The PDK used here is ASAP7 with modified .lib files: the timing, capacitance and power values were changed, while the .lef, .gds and wire RC files are unchanged. All results below are for the modified .lib, and differ from what the original PDK gives.

### src/rtl/mem_arbiter_pkg.sv
// Shared types and constants for the byte-serial memory arbiter.
// Width codes, FSM state and owner encodings, default address width.
package mem_arbiter_pkg;

  localparam int ADDR_W_DEF = 32;

  localparam logic [2:0] WID_1 = 3'd1;
  localparam logic [2:0] WID_2 = 3'd2;
  localparam logic [2:0] WID_4 = 3'd4;

  typedef enum logic {
    S_IDLE = 1'b0,
    S_BUSY = 1'b1
  } state_t;

  typedef enum logic [1:0] {
    OWN_NONE = 2'd0,
    OWN_IF   = 2'd1,
    OWN_LS   = 2'd2
  } owner_t;

  // Any width code other than 1 or 2 is a full word.
  function automatic logic [2:0] wid_dec(input logic [2:0] w);
    case (w)
      WID_1, WID_2: wid_dec = w;
      default:      wid_dec = WID_4;
    endcase
  endfunction

endpackage

### src/rtl/mem_arbiter_if.sv
// Request/completion bundle for IF and LSB plus the byte-wide RAM port.
// The arbiter takes the slave view; requesters and RAM take the master view.
interface mem_arbiter_if #(
  parameter int ADDR_W = mem_arbiter_pkg::ADDR_W_DEF
);

  logic              if_req_i;
  logic [ADDR_W-1:0] if_addr_i;
  logic              if_done_o;
  logic [31:0]       if_data_o;

  logic              ls_req_i;
  logic              ls_rw_i;
  logic [2:0]        ls_wid_i;
  logic [ADDR_W-1:0] ls_addr_i;
  logic [31:0]       ls_wdata_i;
  logic              ls_done_o;
  logic [31:0]       ls_rdata_o;

  logic [ADDR_W-1:0] mem_a_o;
  logic [7:0]        mem_dout_o;
  logic              mem_wr_o;
  logic [7:0]        mem_din_i;

  modport slave (
    input  if_req_i, if_addr_i,
    output if_done_o, if_data_o,
    input  ls_req_i, ls_rw_i, ls_wid_i,
    input  ls_addr_i, ls_wdata_i,
    output ls_done_o, ls_rdata_o,
    output mem_a_o, mem_dout_o, mem_wr_o,
    input  mem_din_i
  );

  modport master (
    output if_req_i, if_addr_i,
    input  if_done_o, if_data_o,
    output ls_req_i, ls_rw_i, ls_wid_i,
    output ls_addr_i, ls_wdata_i,
    input  ls_done_o, ls_rdata_o,
    input  mem_a_o, mem_dout_o, mem_wr_o,
    output mem_din_i
  );

endinterface

### src/rtl/mem_arb_pick.sv
// Two-way requester pick; LSB first, or round-robin under MEM_ARB_RR_EN.
module mem_arb_pick (
  input  logic if_req,
  input  logic ls_req,
`ifdef MEM_ARB_RR_EN
  input  logic last_ls,
`endif
  output logic gnt_if,
  output logic gnt_ls
);

  logic ls_first;
  logic ls_win;
  logic if_win;

`ifdef MEM_ARB_RR_EN
  assign ls_first = !last_ls;
`else
  assign ls_first = 1'b1;
`endif

  assign ls_win = ls_req && (ls_first || !if_req);
  assign if_win = if_req && !ls_win;

  always_comb begin
    gnt_if = 1'b0;
    gnt_ls = 1'b0;
    unique case (1'b1)
      ls_win:  gnt_ls = 1'b1;
      if_win:  gnt_if = 1'b1;
      default: ;
    endcase
  end

endmodule

### src/rtl/mem_arbiter.sv
// Byte-serial RAM arbiter between instruction fetch and the load/store buffer.
// Define MEM_ARB_RR_EN for round-robin arbitration instead of LSB-first.
module mem_arbiter
  import mem_arbiter_pkg::*;
#(
  parameter int ADDR_W = ADDR_W_DEF
) (
  input  logic         clk,
  input  logic         rst,
  input  logic         rdy,
  input  logic         clr_i,
  mem_arbiter_if.slave bus
);

  state_t            state, state_n;
  owner_t            owner, owner_n;
  logic [2:0]        k, k_n;
  logic [2:0]        wid, wid_n;
  logic [2:0]        km1;
  logic              rw, rw_n;
  logic [ADDR_W-1:0] base, base_n;
  logic [31:0]       wdata, wdata_n;
  logic [31:0]       rbuf, rbuf_n, rcap;
  logic [31:0]       if_data, if_data_n;
  logic [31:0]       ls_data, ls_data_n;
  logic              if_done, if_done_n;
  logic              ls_done, ls_done_n;
  logic              gnt_if, gnt_ls;
  logic              drive;
`ifdef MEM_ARB_RR_EN
  logic              last_ls, last_ls_n;
`endif

  // A requester still seeing its done pulse is holding a stale req.
  mem_arb_pick u_pick (
    .if_req  (bus.if_req_i && !if_done),
    .ls_req  (bus.ls_req_i && !ls_done),
`ifdef MEM_ARB_RR_EN
    .last_ls (last_ls),
`endif
    .gnt_if  (gnt_if),
    .gnt_ls  (gnt_ls)
  );

  assign drive = (state == S_BUSY) && (k < wid);
  assign km1   = k - 3'd1;
  assign rcap  = rbuf | (32'(bus.mem_din_i) << {km1[1:0], 3'b000});

  assign bus.mem_a_o    = drive ? base + ADDR_W'(k) : '0;
  assign bus.mem_wr_o   = drive && rw && rdy;
  assign bus.mem_dout_o = (drive && rw) ? wdata[{k[1:0], 3'b000} +: 8] : 8'h00;
  assign bus.if_done_o  = if_done;
  assign bus.if_data_o  = if_data;
  assign bus.ls_done_o  = ls_done;
  assign bus.ls_rdata_o = ls_data;

  always_comb begin
    state_n   = state;
    owner_n   = owner;
    k_n       = k;
    wid_n     = wid;
    rw_n      = rw;
    base_n    = base;
    wdata_n   = wdata;
    rbuf_n    = rbuf;
    if_data_n = if_data;
    ls_data_n = ls_data;
    if_done_n = 1'b0;
    ls_done_n = 1'b0;
`ifdef MEM_ARB_RR_EN
    last_ls_n = last_ls;
`endif
    unique case (state)
      S_IDLE: begin
        if (!clr_i && (gnt_if || gnt_ls)) begin
          state_n = S_BUSY;
          k_n     = 3'd0;
          rbuf_n  = '0;
`ifdef MEM_ARB_RR_EN
          last_ls_n = gnt_ls;
`endif
          if (gnt_ls) begin
            owner_n = OWN_LS;
            base_n  = bus.ls_addr_i;
            wid_n   = wid_dec(bus.ls_wid_i);
            rw_n    = bus.ls_rw_i;
            wdata_n = bus.ls_wdata_i;
          end else begin
            owner_n = OWN_IF;
            base_n  = bus.if_addr_i;
            wid_n   = WID_4;
            rw_n    = 1'b0;
            wdata_n = '0;
          end
        end
      end
      S_BUSY: begin
        if (rw) begin
          // Stores are committed; a flush never cuts them short.
          if (k == wid - 3'd1) begin
            state_n   = S_IDLE;
            owner_n   = OWN_NONE;
            k_n       = 3'd0;
            ls_done_n = 1'b1;
          end else begin
            k_n = k + 3'd1;
          end
        end else if (clr_i) begin
          state_n = S_IDLE;
          owner_n = OWN_NONE;
          k_n     = 3'd0;
        end else begin
          if (k != 3'd0) rbuf_n = rcap;
          if (k == wid) begin
            state_n = S_IDLE;
            owner_n = OWN_NONE;
            k_n     = 3'd0;
            if (owner == OWN_IF) begin
              if_done_n = 1'b1;
              if_data_n = rcap;
            end else begin
              ls_done_n = 1'b1;
              ls_data_n = rcap;
            end
          end else begin
            k_n = k + 3'd1;
          end
        end
      end
      default: ;
    endcase
  end

  always_ff @(posedge clk or negedge rst) begin
    if (!rst) begin
      state   <= S_IDLE;
      owner   <= OWN_NONE;
      k       <= 3'd0;
      wid     <= 3'd0;
      rw      <= 1'b0;
      base    <= '0;
      wdata   <= '0;
      rbuf    <= '0;
      if_data <= '0;
      ls_data <= '0;
      if_done <= 1'b0;
      ls_done <= 1'b0;
`ifdef MEM_ARB_RR_EN
      last_ls <= 1'b0;
`endif
    end else if (rdy) begin
      state   <= state_n;
      owner   <= owner_n;
      k       <= k_n;
      wid     <= wid_n;
      rw      <= rw_n;
      base    <= base_n;
      wdata   <= wdata_n;
      rbuf    <= rbuf_n;
      if_data <= if_data_n;
      ls_data <= ls_data_n;
      if_done <= if_done_n;
      ls_done <= ls_done_n;
`ifdef MEM_ARB_RR_EN
      last_ls <= last_ls_n;
`endif
    end
  end

endmodule

### src/flat_wrapper.sv
// flat-port wrapper written by rule: the top's interface ports become plain ports
module mem_arbiter_flat import mem_arbiter_pkg::*;
#(
  parameter int ADDR_W = ADDR_W_DEF
)
  (clk, rst, rdy, clr_i, bus_if_req_i, bus_if_addr_i, bus_if_done_o, bus_if_data_o, bus_ls_req_i, bus_ls_rw_i, bus_ls_wid_i, bus_ls_addr_i, bus_ls_wdata_i, bus_ls_done_o, bus_ls_rdata_o, bus_mem_a_o, bus_mem_dout_o, bus_mem_wr_o, bus_mem_din_i);
  mem_arbiter_if #(.ADDR_W(ADDR_W)) bus_i ();
  input  logic clk;
  input  logic rst;
  input  logic rdy;
  input  logic clr_i;
  input wire logic [$bits(bus_i.if_req_i)-1:0] bus_if_req_i;
  input wire logic [$bits(bus_i.if_addr_i)-1:0] bus_if_addr_i;
  output wire logic [$bits(bus_i.if_done_o)-1:0] bus_if_done_o;
  output wire logic [$bits(bus_i.if_data_o)-1:0] bus_if_data_o;
  input wire logic [$bits(bus_i.ls_req_i)-1:0] bus_ls_req_i;
  input wire logic [$bits(bus_i.ls_rw_i)-1:0] bus_ls_rw_i;
  input wire logic [$bits(bus_i.ls_wid_i)-1:0] bus_ls_wid_i;
  input wire logic [$bits(bus_i.ls_addr_i)-1:0] bus_ls_addr_i;
  input wire logic [$bits(bus_i.ls_wdata_i)-1:0] bus_ls_wdata_i;
  output wire logic [$bits(bus_i.ls_done_o)-1:0] bus_ls_done_o;
  output wire logic [$bits(bus_i.ls_rdata_o)-1:0] bus_ls_rdata_o;
  output wire logic [$bits(bus_i.mem_a_o)-1:0] bus_mem_a_o;
  output wire logic [$bits(bus_i.mem_dout_o)-1:0] bus_mem_dout_o;
  output wire logic [$bits(bus_i.mem_wr_o)-1:0] bus_mem_wr_o;
  input wire logic [$bits(bus_i.mem_din_i)-1:0] bus_mem_din_i;
  assign bus_i.if_req_i = bus_if_req_i;
  assign bus_i.if_addr_i = bus_if_addr_i;
  assign bus_if_done_o = bus_i.if_done_o;
  assign bus_if_data_o = bus_i.if_data_o;
  assign bus_i.ls_req_i = bus_ls_req_i;
  assign bus_i.ls_rw_i = bus_ls_rw_i;
  assign bus_i.ls_wid_i = bus_ls_wid_i;
  assign bus_i.ls_addr_i = bus_ls_addr_i;
  assign bus_i.ls_wdata_i = bus_ls_wdata_i;
  assign bus_ls_done_o = bus_i.ls_done_o;
  assign bus_ls_rdata_o = bus_i.ls_rdata_o;
  assign bus_mem_a_o = bus_i.mem_a_o;
  assign bus_mem_dout_o = bus_i.mem_dout_o;
  assign bus_mem_wr_o = bus_i.mem_wr_o;
  assign bus_i.mem_din_i = bus_mem_din_i;
  mem_arbiter #(.ADDR_W(ADDR_W)) u_core (.clk(clk), .rst(rst), .rdy(rdy), .clr_i(clr_i), .bus(bus_i));
endmodule
### config.mk
export PLATFORM = asap7
export DESIGN_NAME = mem_arbiter_flat
export DESIGN_NICKNAME = d
export VERILOG_FILES = /design/src/rtl/mem_arbiter_pkg.sv /design/src/rtl/mem_arbiter_if.sv /design/src/rtl/mem_arb_pick.sv /design/src/rtl/mem_arbiter.sv /design/src/flat_wrapper.sv
export SDC_FILE = /design/constraint.sdc
export NUM_CORES = 1
export LEC_CHECK = 0
export BC_NLDM_LIB_FILES = /design/modified/asap7sc7p5t_AO_RVT_FF_nldm_211120.lib /design/modified/asap7sc7p5t_INVBUF_RVT_FF_nldm_220122.lib /design/modified/asap7sc7p5t_OA_RVT_FF_nldm_211120.lib /design/modified/asap7sc7p5t_SIMPLE_RVT_FF_nldm_211120.lib /design/modified/asap7sc7p5t_SEQ_RVT_FF_nldm_220123.lib
export CAP_MARGIN = 20
export CORE_UTILIZATION = 65
export CORNER = BC
export DETAILED_ROUTE_END_ITERATION = 12
export DONT_BUFFER_PORTS = 1
export PLACE_DENSITY = 0.84
export SLEW_MARGIN = 20
export SYNTH_ARGS = -nofsm -noshare
export SYNTH_HDL_FRONTEND = slang
export SYNTH_HIERARCHICAL = 1
export SYNTH_MINIMUM_KEEP_SIZE = 0
export SYNTH_SLANG_ARGS = --single-unit
### constraint.sdc
# times in ps, capacitances in fF
create_clock -name clk -period 640 [get_ports clk]
set_input_delay 96 -clock clk [delete_from_list [all_inputs] [get_ports clk]]
set_output_delay 96 -clock clk [all_outputs]
set_load 0.5 [all_outputs]
### asap7_excerpts/config.mk
# From asap7/config.mk (excerpt)
# The design's config.mk overrides what is set with ?=.
export DONT_USE_CELLS          = *x1p*_ASAP7* *xp*_ASAP7*
export DONT_USE_CELLS          += SDF* ICG*
export PLACE_DENSITY ?= 0.60
export MIN_ROUTING_LAYER       ?= M2
export MIN_CLK_ROUTING_LAYER   ?= M4
export MAX_ROUTING_LAYER       ?= M7
### asap7_excerpts/tech.lef
# From asap7/lef/asap7_tech_1x_201209.lef (excerpt)
LAYER M1
  TYPE ROUTING ;
  DIRECTION VERTICAL ;
  PITCH 0.036 ;
  WIDTH 0.018 ;
END M1
LAYER M2
  TYPE ROUTING ;
  DIRECTION HORIZONTAL ;
  WIDTH 0.018 ;
  PITCH 0.045 0.036 ;
END M2
LAYER M3
  TYPE ROUTING ;
  DIRECTION VERTICAL ;
  PITCH 0.036 ;
  WIDTH 0.018 ;
END M3
LAYER M4
  TYPE ROUTING ;
  DIRECTION HORIZONTAL ;
  PITCH 0.048 ;
  WIDTH 0.024 ;
END M4
LAYER M5
  TYPE ROUTING ;
  DIRECTION VERTICAL ;
  PITCH 0.048 ;
  WIDTH 0.024 ;
END M5
LAYER M6
  TYPE ROUTING ;
  DIRECTION HORIZONTAL ;
  PITCH 0.064 ;
  WIDTH 0.032 ;
END M6
LAYER M7
  TYPE ROUTING ;
  DIRECTION VERTICAL ;
  PITCH 0.064 ;
  WIDTH 0.032 ;
  TYPE ROUTING ;
  DIRECTION VERTICAL ;
END M7
# From asap7/lef/asap7sc7p5t_28_R_1x_220121a.lef (excerpt)
SITE asap7sc7p5t
  CLASS CORE ;
  SIZE 0.054 BY 0.270 ;
END asap7sc7p5t
### asap7_excerpts/setRC.tcl
# From asap7/setRC.tcl (excerpt)
# Resistance in kohm and capacitance in fF, per um of wire. Final timing uses extracted values instead.
set_layer_rc -layer M2 -resistance 4.62311E-02 -capacitance 1.84542E-01
set_layer_rc -layer M3 -resistance 3.63251E-02 -capacitance 1.53955E-01
set_layer_rc -layer M4 -resistance 2.03083E-02 -capacitance 1.89434E-01
set_layer_rc -layer M5 -resistance 1.93005E-02 -capacitance 1.71593E-01
set_layer_rc -layer M6 -resistance 1.18619E-02 -capacitance 1.76146E-01
set_layer_rc -layer M7 -resistance 1.25311E-02 -capacitance 1.47030E-01
set_wire_rc -signal -resistance 3.23151E-02 -capacitance 1.73323E-01
set_wire_rc -clock -resistance 5.13971E-02 -capacitance 1.44549E-01
### asap7_excerpts/modified/cells.lib
/* modified .lib: these are not the original PDK's values */
/* Excerpt of the modified library that the flow read. Cells: for some kinds of gate, the type with
   the most total area after synthesis (run 1). Some cells of the worst setup path after synthesis
   (run 1) are included. Some of that path's arcs have their delay table, with only the index points
   near the path's slews and loads. Of an arc's conditions, only those that set its delay on the
   path are kept. The other tables are samples, cut to their first index points. All files have the
   units and conditions of the first. Other cells, attributes and tables are omitted. */
/* /design/modified/asap7sc7p5t_AO_RVT_FF_nldm_211120.lib (modified) */
library (asap7sc7p5t_AO_RVT_FF_nldm_211120) {
  delay_model : table_lookup;
  capacitive_load_unit (1,ff);
  leakage_power_unit : "1pW";
  time_unit : "1ps";
  voltage_unit : "1V";
  nom_voltage : 0.77;
  lu_table_template (delay_template_7x7_x1) {
    variable_1 : input_net_transition;
    variable_2 : total_output_net_capacitance;
  }
  cell (AOI21x1_ASAP7_75t_R) {
    area : 0.11664;
    leakage_power () {
      value : 111.494;
    }
    pin (Y) {
      direction : output;
      function : "(!A1 * !B) + (!A2 * !B)";
      timing () {
        related_pin : "A1";
        timing_sense : negative_unate;
        timing_type : combinational;
        cell_rise (delay_template_7x7_x1) {
          index_1 ("5, 10");
          index_2 ("0.36, 0.72");
          values ( \
            "6.20687, 7.28454", \
            "7.18468, 8.38273" \
          );
        }
      }
    }
    pin (A1) {
      direction : input;
      capacitance : 0.954638;
    }
    pin (A2) {
      direction : input;
      capacitance : 0.839123;
    }
    pin (B) {
      direction : input;
      capacitance : 0.956047;
    }
  }
}
/* /design/modified/asap7sc7p5t_INVBUF_RVT_FF_nldm_220122.lib (modified) */
library (asap7sc7p5t_INVBUF_RVT_FF_nldm_211120) {
  lu_table_template (delay_template_7x7_x1) {
    variable_1 : input_net_transition;
    variable_2 : total_output_net_capacitance;
  }
  cell (BUFx2_ASAP7_75t_R) {
    area : 0.0729;
    leakage_power () {
      value : 60.0152;
    }
    pin (Y) {
      direction : output;
      function : "A";
      timing () {
        related_pin : "A";
        timing_sense : positive_unate;
        timing_type : combinational;
        cell_fall (delay_template_7x7_x1) {
          index_1 ("10, 20, 40");
          index_2 ("1.44, 2.88, 5.76, 11.52, 23.04");
          values ( \
            "11.7257, 13.4512, 16.4044, 21.8175, 32.3269", \
            "14.1637, 15.8959, 18.8513, 24.2315, 34.7351", \
            "17.8722, 19.7054, 22.7615, 28.2124, 38.7294" \
          );
        }
      }
    }
    pin (A) {
      direction : input;
      capacitance : 0.594353;
    }
  }
  cell (INVx1_ASAP7_75t_R) {
    area : 0.04374;
    leakage_power () {
      value : 26.4191;
    }
    pin (Y) {
      direction : output;
      function : "!A";
      timing () {
        related_pin : "A";
        timing_sense : negative_unate;
        timing_type : combinational;
        cell_rise (delay_template_7x7_x1) {
          index_1 ("5, 10");
          index_2 ("0.72, 1.44, 2.88");
          values ( \
            "4.63325, 6.39499, 9.84474", \
            "5.95176, 7.89517, 11.3294" \
          );
        }
      }
    }
    pin (A) {
      direction : input;
      capacitance : 0.683716;
    }
  }
}
/* /design/modified/asap7sc7p5t_OA_RVT_FF_nldm_211120.lib (modified) */
library (asap7sc7p5t_OA_RVT_FF_nldm_211120) {
  lu_table_template (delay_template_7x7_x1) {
    variable_1 : input_net_transition;
    variable_2 : total_output_net_capacitance;
  }
  power_lut_template (power_template_7x7_x1) {
    variable_1 : input_transition_time;
    variable_2 : total_output_net_capacitance;
  }
  cell (OA21x2_ASAP7_75t_R) {
    area : 0.10206;
    leakage_power () {
      value : 139.704;
    }
    pin (Y) {
      direction : output;
      function : "(A1 * B) + (A2 * B)";
      timing () {
        related_pin : "A1";
        timing_sense : positive_unate;
        timing_type : combinational;
        cell_rise (delay_template_7x7_x1) {
          index_1 ("5, 10, 20");
          index_2 ("1.44, 2.88");
          values ( \
            "15.7801, 18.3333", \
            "17.2546, 19.8084", \
            "20.0816, 22.6091" \
          );
        }
      }
      internal_power () {
        related_pin : "B";
        when : "(!A1 * A2)";
        rise_power (power_template_7x7_x1) {
          index_1 ("5, 10, 20");
          index_2 ("1.44, 2.88, 5.76");
          values ( \
            "0.245421, 0.256779, 0.269435", \
            "0.238752, 0.249356, 0.262685", \
            "0.233376, 0.240964, 0.245639" \
          );
        }
      }
    }
    pin (A1) {
      direction : input;
      capacitance : 0.612173;
    }
    pin (A2) {
      direction : input;
      capacitance : 0.642005;
    }
    pin (B) {
      direction : input;
      capacitance : 0.629958;
    }
  }
}
/* /design/modified/asap7sc7p5t_SIMPLE_RVT_FF_nldm_211120.lib (modified) */
library (asap7sc7p5t_SIMPLE_RVT_FF_nldm_250407) {
  lu_table_template (delay_template_7x7) {
    variable_1 : input_net_transition;
    variable_2 : total_output_net_capacitance;
  }
  power_lut_template (power_template_7x7) {
    variable_1 : input_transition_time;
    variable_2 : total_output_net_capacitance;
  }
  cell (AND2x2_ASAP7_75t_R) {
    area : 0.08748;
    cell_leakage_power : 66.7143;
    leakage_power () {
      value : 66.7143;
    }
    pin (Y) {
      direction : output;
      function : "(A * B)";
      timing () {
        related_pin : "B";
        timing_sense : positive_unate;
        timing_type : combinational;
        cell_rise (delay_template_7x7) {
          index_1 ("5, 10");
          index_2 ("1.44, 2.88");
          values ( \
            "14.6981, 17.2346", \
            "16.1675, 18.693" \
          );
        }
      }
    }
    pin (A) {
      direction : input;
      capacitance : 0.554216;
    }
    pin (B) {
      direction : input;
      capacitance : 0.565471;
    }
  }
  cell (FAx1_ASAP7_75t_R) {
    area : 0.20412;
    cell_leakage_power : 93.0752;
    leakage_power () {
      value : 93.0752;
    }
    pin (CON) {
      direction : output;
      function : "(!A * !B) + (!A * !CI) + (!B * !CI)";
    }
    pin (SN) {
      direction : output;
      function : "(A * B * !CI) + (A * !B * CI) + (!A * B * CI) + (!A * !B * !CI)";
    }
    pin (A) {
      direction : input;
      capacitance : 2.14544;
    }
    pin (B) {
      direction : input;
      capacitance : 2.35408;
    }
    pin (CI) {
      direction : input;
      capacitance : 1.73385;
    }
  }
  cell (MAJx2_ASAP7_75t_R) {
    area : 0.13122;
    pin (Y) {
      direction : output;
      function : "(A * B) + (A * C) + (B * C)";
      timing () {
        related_pin : "C";
        timing_sense : positive_unate;
        timing_type : combinational;
        when : "(!A * B)";
        cell_fall (delay_template_7x7) {
          index_1 ("20, 40");
          index_2 ("1.44, 2.88");
          values ( \
            "19.7838, 21.9406", \
            "23.1328, 25.3471" \
          );
        }
      }
    }
    pin (A) {
      direction : input;
      capacitance : 0.693093;
    }
    pin (B) {
      direction : input;
      capacitance : 1.31323;
    }
    pin (C) {
      direction : input;
      capacitance : 1.13091;
    }
  }
  cell (NAND2x1_ASAP7_75t_R) {
    area : 0.08748;
    cell_leakage_power : 56.9578;
    leakage_power () {
      value : 56.9578;
    }
    pin (Y) {
      direction : output;
      function : "(!A) + (!B)";
      timing () {
        related_pin : "A";
        timing_sense : negative_unate;
        timing_type : combinational;
        cell_rise (delay_template_7x7) {
          index_1 ("5, 10, 20");
          index_2 ("0.72, 1.44, 2.88");
          values ( \
            "10.8569, 13.6601, 19.109", \
            "13.1516, 15.9715, 21.4575", \
            "17.212, 20.5673, 26.2696" \
          );
        }
      }
      internal_power () {
        related_pin : "B";
        rise_power (power_template_7x7) {
          index_1 ("5, 10");
          index_2 ("0.72, 1.44");
          values ( \
            "0.274532, 0.300152", \
            "0.250389, 0.272617" \
          );
        }
      }
    }
    pin (A) {
      direction : input;
      capacitance : 0.917133;
    }
    pin (B) {
      direction : input;
      capacitance : 0.918467;
    }
  }
  cell (NOR2x1_ASAP7_75t_R) {
    area : 0.08748;
    cell_leakage_power : 44.038;
    leakage_power () {
      value : 44.038;
    }
    pin (Y) {
      direction : output;
      function : "(!A * !B)";
      timing () {
        related_pin : "A";
        timing_sense : negative_unate;
        timing_type : combinational;
        cell_rise (delay_template_7x7) {
          index_1 ("5, 10, 20");
          index_2 ("1.44, 2.88");
          values ( \
            "12.3736, 17.6442", \
            "14.1981, 19.4951", \
            "16.9726, 22.8584" \
          );
        }
      }
    }
    pin (A) {
      direction : input;
      capacitance : 0.860658;
    }
    pin (B) {
      direction : input;
      capacitance : 0.87231;
    }
  }
  cell (OR2x2_ASAP7_75t_R) {
    area : 0.08748;
    pin (Y) {
      direction : output;
      function : "(A) + (B)";
      timing () {
        related_pin : "B";
        timing_sense : positive_unate;
        timing_type : combinational;
        cell_fall (delay_template_7x7) {
          index_1 ("10, 20, 40");
          index_2 ("1.44, 2.88");
          values ( \
            "20.0187, 22.789", \
            "23.4417, 26.1966", \
            "28.6521, 31.5073" \
          );
        }
      }
    }
    pin (A) {
      direction : input;
      capacitance : 0.516707;
    }
    pin (B) {
      direction : input;
      capacitance : 0.514838;
    }
  }
  cell (OR3x1_ASAP7_75t_R) {
    area : 0.08748;
    cell_leakage_power : 48.0524;
    leakage_power () {
      value : 48.0524;
    }
    pin (Y) {
      direction : output;
      function : "(A) + (B) + (C)";
    }
    pin (A) {
      direction : input;
      capacitance : 0.588326;
    }
    pin (B) {
      direction : input;
      capacitance : 0.551868;
    }
    pin (C) {
      direction : input;
      capacitance : 0.581641;
    }
  }
  cell (TIEHIx1_ASAP7_75t_R) {
    area : 0.04374;
    cell_leakage_power : 1.04646;
    leakage_power () {
      value : 1.04646;
    }
    pin (H) {
      direction : output;
      function : "1";
    }
  }
  cell (XOR2x2_ASAP7_75t_R) {
    area : 0.16038;
    cell_leakage_power : 130.908;
    leakage_power () {
      value : 130.908;
    }
    pin (Y) {
      direction : output;
      function : "(A * !B) + (!A * B)";
      timing () {
        related_pin : "B";
        timing_sense : non_unate;
        timing_type : combinational;
        cell_rise (delay_template_7x7) {
          index_1 ("10, 20");
          index_2 ("1.44, 2.88");
          values ( \
            "30.7244, 33.9015", \
            "34.3063, 37.4806" \
          );
        }
      }
    }
    pin (A) {
      direction : input;
      capacitance : 0.726953;
    }
    pin (B) {
      direction : input;
      capacitance : 0.78967;
    }
  }
}
/* /design/modified/asap7sc7p5t_SEQ_RVT_FF_nldm_220123.lib (modified) */
library (asap7sc7p5t_SEQ_RVT_FF_nldm_220123) {
  lu_table_template (delay_template_7x7) {
    variable_1 : input_net_transition;
    variable_2 : total_output_net_capacitance;
  }
  power_lut_template (passive_power_template_7x1) {
    variable_1 : input_transition_time;
  }
  cell (DFFASRHQNx1_ASAP7_75t_R) {
    area : 0.37908;
    leakage_power () {
      value : 245.966;
    }
    pin (QN) {
      direction : output;
      function : "IQN";
      timing () {
        related_pin : "CLK";
        timing_sense : non_unate;
        timing_type : rising_edge;
        cell_fall (delay_template_7x7) {
          index_1 ("5, 10");
          index_2 ("1.44, 2.88");
          values ( \
            "45.2936, 52.3674", \
            "47.0152, 54.0898" \
          );
        }
      }
    }
    pin (CLK) {
      direction : input;
      capacitance : 0.402522;
      internal_power () {
        when : "(!D * !RESETN * !SETN * !QN)";
        rise_power (passive_power_template_7x1) {
          index_1 ("5, 10");
          values ( \
            "0.26091, 0.257135" \
          );
        }
      }
    }
    pin (D) {
      direction : input;
      capacitance : 0.498743;
    }
    pin (RESETN) {
      direction : input;
      capacitance : 0.642327;
    }
    pin (SETN) {
      direction : input;
      capacitance : 0.931568;
    }
    ff (IQN,IQNN) {
      clear : "!SETN";
      clocked_on : "CLK";
      next_state : "!D";
      preset : "!RESETN";
    }
  }
}
# results with the modified .lib
# Yosys cells after proc, flatten, opt, wreduce, memory -nomap -nowiden
# Cells that the tools add are included.
dict set report classes {
  addsub 4
  n_lt_le_gt_ge 1
  n_eq_ne 11
  shift 2
  muxes 44
  n_bitwise 5
  n_reduce_logical 20
}
# op n
set ops {}
lappend ops {{$mux 32} 7}
lappend ops {{$pmux 32 s2} 1}
lappend ops {{$add 32x3->32} 1}
lappend ops {{$or 32x32->32} 1}
lappend ops {{$shiftx 32x6->8} 1}
lappend ops {{$shl 8x5->32} 1}
lappend ops {{$mux 3} 7}
lappend ops {{$mux 1} 19}
lappend ops {{$mux 2} 6}
lappend ops {{$reduce_and 6->1} 2}
lappend ops {{$mux 8} 1}
lappend ops {{$logic_and 1x1->1} 7}
lappend ops {{$eq 3x3->1} 2}
lappend ops {{$ne 2x2->1 const B} 3}
lappend ops {{$pmux 3 s2} 1}
lappend ops {{$reduce_and 5->1} 1}
lappend ops {{$logic_not 1->1} 4}
lappend ops {{$ne 4x4->1 const B} 1}
lappend ops {{$not 1->1} 4}
lappend ops {{$pmux 2 s2} 1}
lappend ops {{$reduce_and 4->1} 1}
lappend ops {{$add 3x1->3 const B} 1}
lappend ops {{$eq 3x1->1 const B} 1}
lappend ops {{$eq 3x2->1 const B} 1}
lappend ops {{12 further kinds} 12}
dict set report word_totals {
  register_bits 172
  in_bits 114
  word_cells 99
}

# Longest topological paths before layout
# Gate-level depths: netlist (run 1).
dict set report depth {
  word_depth 9
  mapped_depth 10
  mapped_depth_nobuf 9
}

# Hierarchy
# The synthesis (run 1) kept the hierarchy.
# module n_inst cells_each area_per_inst_um2
set by_module_without_submodules {}
lappend by_module_without_submodules {mem_arbiter 1 1021 138.554}
lappend by_module_without_submodules {mem_arb_pick 1 3 0.277}

# Least setup slack after synthesis (run 1)
# No wires, ideal clock.
dict set report synth_path {
  kind {flip-flop to output port}
  start {register u_core.k[0]}
  end {output bus_mem_a_o[10]}
  arrival_ps 268.2
  required_time_ps 544.0
  slack_ps 275.8
  path_stages_with_launch 11
  path_buffers 2
  cell_sequence {DFFASRHQNx1 BUFx2 BUFx2 NOR2x1 FAx1 MAJx2 OR4x1 OR2x2 OR4x1 XOR2x2 AND2x2}
}
dict set report synth_via {
  elab_chain_len 3
  elab_cells_between_ends 4
  cone_classes {add/sub: 1; order compare: 1; mux: 1; reduce/logical: 1}
}
# item line
set synth_rtl {}
lappend synth_rtl {{start, declared} mem_arbiter.sv:17} ;# logic [2:0] k, k_n;
lappend synth_rtl {{start signal, assigned} mem_arbiter.sv:154} ;# k <= k_n;
lappend synth_rtl {{parallel branches: the longest is 2 deep, another holds $add 32x3->32} n/a}
lappend synth_rtl {{$mux 32 *} mem_arbiter.sv:49} ;# assign bus.mem_a_o = drive ? base + ADDR_W'(k) : '0;
lappend synth_rtl {{end, declared} flat_wrapper.sv:23} ;# output wire logic [$bits(bus_i.mem_a_o)-1:0] bus_mem_a_o;
# Every way passes the cells marked *.

# Worst setup path after layout (run 1)
dict set report layout_path {
  start {register u_core.k[1]}
  end {output bus_mem_a_o[17]}
}
# The elaborated chain is that of the path after synthesis.

# The excerpt's cells in the synthesized netlist (run 1)
# cell n area_um2
set synth_cell_usage {}
lappend synth_cell_usage {DFFASRHQNx1 172 65.202}
lappend synth_cell_usage {NAND2x1 118 10.323}
lappend synth_cell_usage {OA21x2 83 8.471}
lappend synth_cell_usage {INVx1 178 7.786}
lappend synth_cell_usage {AOI21x1 62 7.232}
lappend synth_cell_usage {AND2x2 57 4.986}
lappend synth_cell_usage {BUFx2 56 4.082}
lappend synth_cell_usage {XOR2x2 15 2.406}
lappend synth_cell_usage {OR3x1 24 2.100}
lappend synth_cell_usage {NOR2x1 11 0.962}
lappend synth_cell_usage {OR2x2 11 0.962}
lappend synth_cell_usage {FAx1 1 0.204}
lappend synth_cell_usage {MAJx2 1 0.131}
lappend synth_cell_usage {TIEHIx1 1 0.044}
lappend synth_cell_usage {{other types (20)} 234 23.940}
lappend synth_cell_usage {total 1024 138.831}

# Cell delays on the worst setup path before layout (run 1)
# No wires, ideal clock.
dict set report synth_launch {
  kind {flip-flop to output port}
  launch_clk_at_ps 0.0
}
# cell pins edge_in_out in_slew_ps fanout load_fF arc_delay_ps t_out_ps
set synth_arcs {}
lappend synth_arcs {DFFASRHQNx1 {CLK to QN} {rise to fall} 0.0 3 1.93 46.0 46.0}
lappend synth_arcs {BUFx2 {A to Y} {fall to fall} 24.3 10 6.43 20.3 66.3}
lappend synth_arcs {BUFx2 {A to Y} {fall to fall} 15.0 10 5.63 17.5 83.8}
lappend synth_arcs {NOR2x1 {A to Y} {fall to rise} 13.3 1 1.73 16.2 100.0}
lappend synth_arcs {FAx1 {CI to CON} {rise to fall} 27.4 2 1.80 18.6 118.6}
lappend synth_arcs {MAJx2 {C to Y} {fall to fall} 25.6 2 1.08 20.2 138.8}
lappend synth_arcs {OR4x1 {D to Y} {fall to fall} 7.1 2 1.43 32.4 171.2}
lappend synth_arcs {OR2x2 {B to Y} {fall to fall} 15.9 3 2.08 23.3 194.4}
lappend synth_arcs {OR4x1 {D to Y} {fall to fall} 11.3 1 0.78 30.2 224.6}
lappend synth_arcs {XOR2x2 {B to Y} {fall to rise} 12.2 1 0.56 29.6 254.2}
lappend synth_arcs {AND2x2 {B to Y} {rise to rise} 8.1 1 0.50 14.0 268.2}
dict set report synth_capture {
  arrival_ps 268.2
  required_time_ps 544.0
  slack_ps 275.8
}

# results with the modified .lib
==> impl_metrics.yaml, run 1 <==
synth:
  avgSynthCellArea_um2: 0.1356
  synthAdderAreaFrac: 0.002415
  ys_types: 34
  yosysSeqAreaShare: 0.4696
  synth-simple-area-share: 0.1959
  synth_xor_xnor_area_share: 0.02310
  async_flop_share: 1.000
  synth_comb_area_leader: "compound AO/OA/AOI/OAI gates"
  synth_warnings: 34
  synth_ff_type: "DFFASRHQNx1"
  syn_area_um2: 138.8
  synth_cells: 1024
  synth_compound_area_frac: 0.2171
  ys_ff_latch: 172
clock_network:
  clk_pin_slew_ps: 12
  cts_sinks: 172
  clkLatencyLatePin_ps: 48
  cts_tree: "built"
  cts_resized: 0
  cts_setup_buffers: 0
  cts-root-buf: "BUFx4"
  h-tree-depth: 4
  clock_path_buffers: 2
  hold_buffers: 0
  numCtsBuffers: 17
timing:
  hold_viol: 0
  drv_slew: 0
  setup_viol: 0
  fin_crit_ps: 457.8
  fmax_mhz: 2185
  finalCritPeriodShare: 0.7153
  rsz0062_at_grt: "no"
  setup_tns_ps: 0
  max_slew_margin: 0.04370
  worstMarginPinSlew_ps: 306.0
  skew_ps: 3.535
drt:
  drt_iter0_markers: 232
  drtAntennaViolNets: 0
  num_vias: 9348
  drc_errors: 0
  wirelength_mm: 2.736
  first_pass_iters: 4
  via_per_inst: 7.303
  routedWlPerCell_um: 2.138
floorplanning:
  initial_core_util: 0.6654
  core_area_um2: 208.6
  die_w_um: 16.61
  design.die.area_um2: 276.0
  rows: 53
  die_y_um: 16.61
  io_pins: 221
setup_path:
  cp-start-kind: "register"
  worstSetupPathType: "reg -> out"
  crit_arrival_ps: 362
  crit_required_ps: 544
  worstSetupEndpointType: "output pin"
  worstPathMaxFanout: 43
final_layout:
  fin_cells: 1280
  final_cell_mix: "INVx1, DFFASRHQNx1, TIEHIx1"
  nets: 1276
  drive_gt1_frac: 0.2317
  layout_commonest_cell: "INVx1"
  antenna_cells: 0
  area_growth_pct: 9.409
flow_run:
  max_cap_viol_count: 0
global_routing:
  grt_pass1_wl_mm: 4.276
  grt_overflow: 0
  use_m2: 0.2743
  track_usage: 0.1182
  grt_max_degree: 173
  grt.busiest_layer: "M2"
  gr-usage-m4: 0.04530
  grtUsagem3: 0.2276
  grt_pass1_vias: 8353
placement:
  io_buffers: 0
  hpwl_mm: 1.944
  place_inst: 1244
  gp_congestion: 0.5763
run_status:
  status: "complete, no violations"
power:
  ir_drop_mv: 2.767
  leakage_nw: 81.68
  power.density_nw_per_um2: 10990
worst_hold_path:
  hp-class: "in -> async"
-- through the flow --
stage	util	total power [W]	area [um^2]	setup WS [ps]	hold slack, ps
final	0.7280	0.001670	151.9	182.2	26.00
after global routing	0.7280	0.001730	151.9	170.5	24.45
after CTS	0.7238	0.001666	151.0	186.4	26.70
after detailed placement	0.6955	0.001354	145.1	222.7	42.37
after floorplan	-	0.001267	146.3	275.8	40.69
after global placement	0.6955	0.001344	145.1	227.7	41.99
-- registers in the layout, summed over array words and instances (netlist names) --
signal	cells
u_core/base	32
u_core/bus.if_data_o	32
u_core/bus.if_done_o	1
u_core/bus.ls_done_o	1
u_core/bus.ls_rdata_o	32
u_core/k	3
u_core/owner	2
u_core/rbuf	32
u_core/rw	1
u_core/state	1
u_core/wdata	32
u_core/wid	3
-- cell families after synthesis --
family / Yosys count
compound gates: 285
xor+xnor: 20
fa+ha+maj: 2
buf+inv: 241
flops: 172
other cells: 1
simple gates: 303
-- routing by layer --
metal,routed length [um],up-vias,share of wire
M1,-,3429,-
M2,958,5063,0.35
M3,1304,718,0.48
M4,351,138,0.13
M5,122,0,0.045
M6,0,0,0
M7,0,-,0
-- path summary, 6_finish.rpt --
kind                            startpoint                        to  slack [ps]  cells after the start
setup reg to reg               u_core/k[0]  u_core/bus.if_data_o[29]         264                      7
min in group clk           u_core/rbuf[11]           u_core/rbuf[11]          42                      1
setup / recovery               u_core/k[1]           bus_mem_a_o[17]         182                      7
max in group asynchronous              rst           u_core/rbuf[27]         519                      0
hold / removal                         rst           u_core/base[13]          26                      0
hold reg to reg            u_core/rbuf[11]           u_core/rbuf[11]          42                      1
-- where the power goes --
part           switching (W)  internal [W]  leakage (nW)
registers           0.000136      0.000483          25.6
logic               0.000354      0.000385          52.6
clock network       0.000153      0.000159          3.45
-- cell type report --
cell class                      instances  area, um^2
Inverter                              179       7.844
Fill cell                            1052       56.75
Tap cell                              106       3.091
Timing Repair Buffer                    9       1.371
Tie cell                              172       7.523
Sequential cell                       172       65.20
Clock buffer                           21       4.228
Clock inverter                         11       1.691
Multi-Input combinational cell        610       60.94
-- cells in the mapped netlist, types with 2 or more instances --
cell	n	share of area
INVx1	178	0.056
DFFASRHQNx1	172	0.47
NAND2x1	118	0.074
OA21x2	83	0.061
AO21x1	73	0.046
AOI21x1	62	0.052
AND2x2	57	0.036
BUFx2	56	0.029
OA211x2	52	0.044
AND3x1	48	0.030
OR3x1	24	0.015
OR4x1	17	0.012
XOR2x2	15	0.017
NOR2x1	11	0.0069
OR2x2	11	0.0069
AND4x1	9	0.0066
OAI21x1	8	0.0067
OR5x1	5	0.0042
XNOR2x2	5	0.0058
BUFx3	3	0.0019
OA22x2	3	0.0032
AOI22x1	2	0.0021
-- critical path, cell delays in order, from the launching register on --
cell and delay, ps:
DFFASRHQNx1 61, BUFx3 27, OA22x2 34, OA22x2 20
OR3x1 57, OR4x1 49, XOR2x2 34, AND2x2 15
No activity file was read; power rests on OpenSTA's default activity.
==> inputs of run 2 (changes only) <==
Settings changed: CORE_UTILIZATION 65 to 64, PLACE_DENSITY 0.84 to 0.82.
Clock period 640 ps to 460 ps, I/O delays scaled along.
# results with the modified .lib
==> impl_metrics.yaml, run 2 (same netlist as run 1, synthesis figures left out) <==
run_status:
  status: "complete, no violations"
timing:
  drv_slew: 0
  hold_viol: 0
  holdWs_ps: 7.256
  finalCritPeriodShare: 0.8699
  setup_tns_ps: 0
  worstMarginPinSlew_ps: 157.1
  rsz0062_at_grt: "no"
  fmax_mhz: 2499
  setup_viol: 0
  fin_crit_ps: 400.2
  skew_ps: 3.171
  max_slew_margin: 0.5091
setup_path:
  ff2ff_setup_slack_ps: 110
  cp-start-kind: "register"
  crit_slowest_cell: "DFFASRHQNx1"
  worstSetupPathType: "reg -> out"
  timing.rr.start: "u_core/k[0]"
  crit_chain: "OA22x2, OA22x2, OR3x1, OR4x1, XOR2x2, AND2x2"
  critPathBufInv: 0
  worstPathMaxFanout: 16
  critPathTopFamily: "simple AND/OR/NAND/NOR gates"
  cpMostUsedCell: "OA22x2"
  crit_start: "u_core/k[0]"
  crit_required_ps: 391
  crit_arrival_ps: 331
  worstSetupEndpointType: "output pin"
  critPathMaxStageDelay_ps: 77
clock_network:
  cts_setup_buffers: 0
  h-tree-depth: 4
  clock_path_buffers: 2
  clk_pin_slew_ps: 10
  numCtsBuffers: 17
  clkLatencyLatePin_ps: 48
  cts-root-buf: "BUFx4"
  cts_tree: "built"
  cts_sinks: 172
global_routing:
  grt_pass1_vias: 8354
  grt_pass1_wl_mm: 4.284
  track_usage: 0.1172
  grt_overflow: 0
  grt_max_degree: 168
drt:
  wirelength_mm: 2.730
  via_per_inst: 7.337
  drc_errors: 0
  first_pass_iters: 4
  drt_iter0_markers: 216
  drtAntennaViolNets: 0
  num_vias: 9428
  routedWlPerCell_um: 2.125
floorplanning:
  die_y_um: 16.73
  die_w_um: 16.73
  rows: 54
  initial_core_util: 0.6483
  design.die.area_um2: 279.8
  io_pins: 221
  core_area_um2: 214.2
final_layout:
  area_growth_pct: 9.672
  fillers: 1151
  drive_gt1_frac: 0.2336
  antenna_cells: 0
  nets: 1279
  fin_cells: 1285
  layout_commonest_cell: "INVx1"
  final_cell_mix: "INVx1, DFFASRHQNx1, TIEHIx1"
power:
  leakage_nw: 81.60
  finalPower_w: 0.002341
  ir_drop_mv: 4.252
  power.density_nw_per_um2: 15370
worst_hold_path:
  hp-class: "in -> async"
flow_run:
  max_cap_viol_count: 0
placement:
  io_buffers: 0
  hpwl_mm: 1.980
  gp_congestion: 0.5799
  place_inst: 1252
## run 2: cell types whose count changed in the layout (fill, tap and decap cells not counted), moves of 2 or more
cell    change
INVx5       -2
BUFx3       +5
INVx4       -2
INVx3       +2
BUFx24      +2
## run 2: worst reg2reg max path, stage by stage (launching register included)
cell	delay (ps)
DFFASRHQNx1	77
XOR2x2	42
OR3x1	30
OR5x1	48
OR3x1	62
BUFx6f	29
NAND2x1	28
OA21x2	18
## run 2: what timing repair did
item,4_1_cts,5_1_grt
endpoints found under the setup margin,0,0
endpoints found under the hold margin,6,0
resized for setup,0,0
hold buffers,1,0
## run 2: area by class of cell
class,instances,area (um^2),share of cell area
tie cells,172,7.523,0.04941
clock inverters,10,1.575,0.01034
multi-input cells,610,60.94,0.4003
inverters,179,7.844,0.05152
repair buffers,12,1.152,0.007565
clock buffers,22,4.870,0.03198
flip-flops and latches,172,65.20,0.4282
well taps,108,3.149,0.02068
## run 2: power by group
group,switching (W),internal (W),total [W]
Sequential,0.000187,0.000670,0.000857
Combinational,0.000494,0.000523,0.00102
Clock,0.000212,0.000255,0.000467
## run 2: layer usage
metal | global-route usage | wire, um | vias to the layer above
M1 | - | - | 3435
M5 | 0.03789 | 124 | 0
M6 | 0 | 0 | 0
M7 | 0 | 0 | -
M3 | 0.2252 | 1287 | 703
M4 | 0.04478 | 356 | 140
M2 | 0.2729 | 962 | 5150
## run 2: metrics by stage
step                area (um^2)    util  worst slack, ps
detailed placement        145.7  0.6806            112.7
global placement          145.7  0.6806            114.8
global route              152.3  0.7110            48.65
finish                    152.3  0.7110            59.83
floorplan                 146.3       -            122.8
CTS                       152.3  0.7110            59.46
## run 2: worst paths after layout
kind,end,cells after the start
max in group asynchronous,u_core/base[17],0
min reg2reg,u_core/rbuf[15],1
min,u_core/bus.if_data_o[28],0
max reg2reg,u_core/bus.if_data_o[29],7
min in group clk,u_core/rbuf[11],2
max,bus_mem_a_o[17],6
==> inputs of run 3 (changes only) <==
Settings changed: CORE_MARGIN set to 1, SYNTH_HIERARCHICAL 1 to not set, SYNTH_MINIMUM_KEEP_SIZE 0 to not set.
# results with the modified .lib
==> impl_metrics.yaml, run 3 <==
run_status:
  status: "complete, but fails checks"
  violations: "slew limit"
timing:
  rsz0062_at_grt: "no"
  finalCritPeriodShare: 0.8881
  setup_viol: 0
  final.setup.worst_slack_ps: 51.46
  max_slew_margin: -0.06602
  worstMarginPinSlew_ps: 341.1
  hold_viol: 0
  drv_slew: 37
  setup_tns_ps: 0
  fmax_mhz: 2448
  fin_crit_ps: 408.5
  skew_ps: 3.152
setup_path:
  cp-start-kind: "register"
  ff2ff_setup_slack_ps: 121
  critPathMaxStageDelay_ps: 62
  worstSetupEndpointType: "output pin"
  crit_required_ps: 391
  crit_arrival_ps: 340
  worstPathMaxFanout: 42
  crit_chain: "BUFx3, OA211x2, OR3x1, OR3x2, OR5x1, AND3x2"
  worstSetupPathType: "reg -> out"
  crit_slowest_cell: "OR3x2"
clock_network:
  clock_path_buffers: 2
  clk_pin_slew_ps: 11
  cts_setup_buffers: 0
  cts_tree: "built"
  hold_buffers: 0
  clkLatencyLatePin_ps: 48
  h-tree-depth: 4
  numCtsBuffers: 17
  cts_sinks: 172
  cts-root-buf: "BUFx4"
  cts_resized: 0
synth:
  synth_common_cells: "INVx1, DFFASRHQNx1, OA21x2, AND3x1, AO21x1"
  synth-simple-area-share: 0.1928
  ys_ff_latch: 172
  synthAdderAreaFrac: 0.002393
  synth_cells: 1047
  yosysTopAreaCell: "DFFASRHQNx1"
  syn_area_um2: 140.2
  ys_types: 37
  yosysMostFrequentCell: "INVx1"
  synth_xor_xnor_area_share: 0.01259
  synth_ff_type: "DFFASRHQNx1"
  synth_area_leaders: "DFFASRHQNx1, OA21x2, INVx1"
  synth_top_area_frac: 0.4652
  synth_compound_area_frac: 0.2325
  yosysSeqAreaShare: 0.4652
  avgSynthCellArea_um2: 0.1339
  async_flop_share: 1.000
  synth_comb_area_leader: "compound AO/OA/AOI/OAI gates"
  synth_warnings: 1
final_layout:
  fin_cells: 1297
  fillers: 1115
  drive_gt1_frac: 0.2439
  area_growth_pct: 8.696
  regArea_um2: 65.20
  stdcell_area_um2: 152.3
  nets: 1291
  layout_commonest_cell: "INVx1"
  final_cell_mix: "INVx1, DFFASRHQNx1, TIEHIx1"
  multi_input_area_um2: 61.83
  antenna_cells: 0
drt:
  drtAntennaViolNets: 0
  drc_errors: 0
  wirelength_mm: 2.780
  drt_iter0_markers: 298
  via_per_inst: 7.430
  first_pass_iters: 6
  num_vias: 9637
  routedWlPerCell_um: 2.143
worst_hold_path:
  hp-class: "in -> async"
flow_run:
  max_cap_viol_count: 0
placement:
  place_area_um2: 146.5
  place_ws_ps: 102.6
  hpwl_mm: 1.976
  io_buffers: 0
  gp_congestion: 0.5601
  place_inst: 1265
power:
  finalPower_w: 0.002030
  power.density_nw_per_um2: 13330
  leakage_nw: 80.21
  ir_drop_mv: 4.408
global_routing:
  grt_pass1_vias: 8672
  grt_max_degree: 173
  track_usage: 0.1185
  grt_pass1_wl_mm: 4.355
  grt_overflow: 0
floorplanning:
  die_y_um: 16.80
  core_area_um2: 214.9
  rows: 54
  initial_core_util: 0.6521
  die_w_um: 16.80
  design.die.area_um2: 282.2
  io_pins: 221
-- run 3: cell types whose count changed after synthesis, moves of 8 or more --
cell,before,now
OR2x2,11,41
BUFx2,56,64
AO21x1,73,86
XOR2x2,15,7
AOI21x1,62,31
NAND2x1,118,83
OA21x2,83,115
AND2x2,57,24
AND3x1,48,89
-- run 3: layout make-up --
| class | count | area share |
|---|---|---|
| flip-flops and latches | 172 | 0.4280 |
| tie cells | 172 | 0.04938 |
| clock buffers | 23 | 0.03005 |
| clock inverters | 9 | 0.008230 |
| well taps | 108 | 0.02067 |
| repair buffers | 10 | 0.006125 |
| inverters | 180 | 0.05168 |
| multi-input cells | 623 | 0.4059 |
-- run 3: kinds of logic after synthesis --
logic type               count (synthesis)
flip-flops                             172
AO/OA/AOI/OAI                          310
buffers and inverters                  251
other                                    1
AND/OR/NAND/NOR                        300
XOR/XNOR                                11
adder cells (fa/ha/maj)                  2
-- run 3: power by group --
group	switching, W	internal [W]
Sequential	0.000150	0.000616
Combinational	0.000402	0.000425
Clock	0.000202	0.000236
-- run 3: critical path, delay by kind of cell, from the launching register on --
kind | cells | cell delay, ps
buffers and inverters | 1 | 27
DFF | 1 | 43
AOI/OAI and AO/OA | 1 | 43
and+or+nand+nor | 4 | 172
-- run 3: path summary, 6_finish.rpt --
kind	startpoint	endpoint	depth (start not counted)
min	rst	u_core.base[16]	0
max	u_core.k[1]	bus_mem_a_o[31]	6
min in group clk	rdy	u_core.bus.if_done_o	1
min reg2reg	u_core.bus.if_done_o	u_core.bus.if_done_o	1
max in group asynchronous	rst	u_core.bus.if_data_o[22]	0
max reg2reg	u_core.k[1]	u_core.bus.ls_rdata_o[23]	7
-- run 3: through the flow --
step | utilization | hold WS, ps
global placement | 0.6817 | 42.99
floorplan | - | 41.44
detailed placement | 0.6817 | 43.40
CTS | 0.7088 | 1.723
finish | 0.7088 | 2.775
global route | 0.7088 | 3.336
-- run 3: layer usage --
metal	routed length, um	GRT usage
M7	0	0
M5	115	0.03400
M4	401	0.05159
M3	1333	0.2321
M2	930	0.2681
M6	0	0
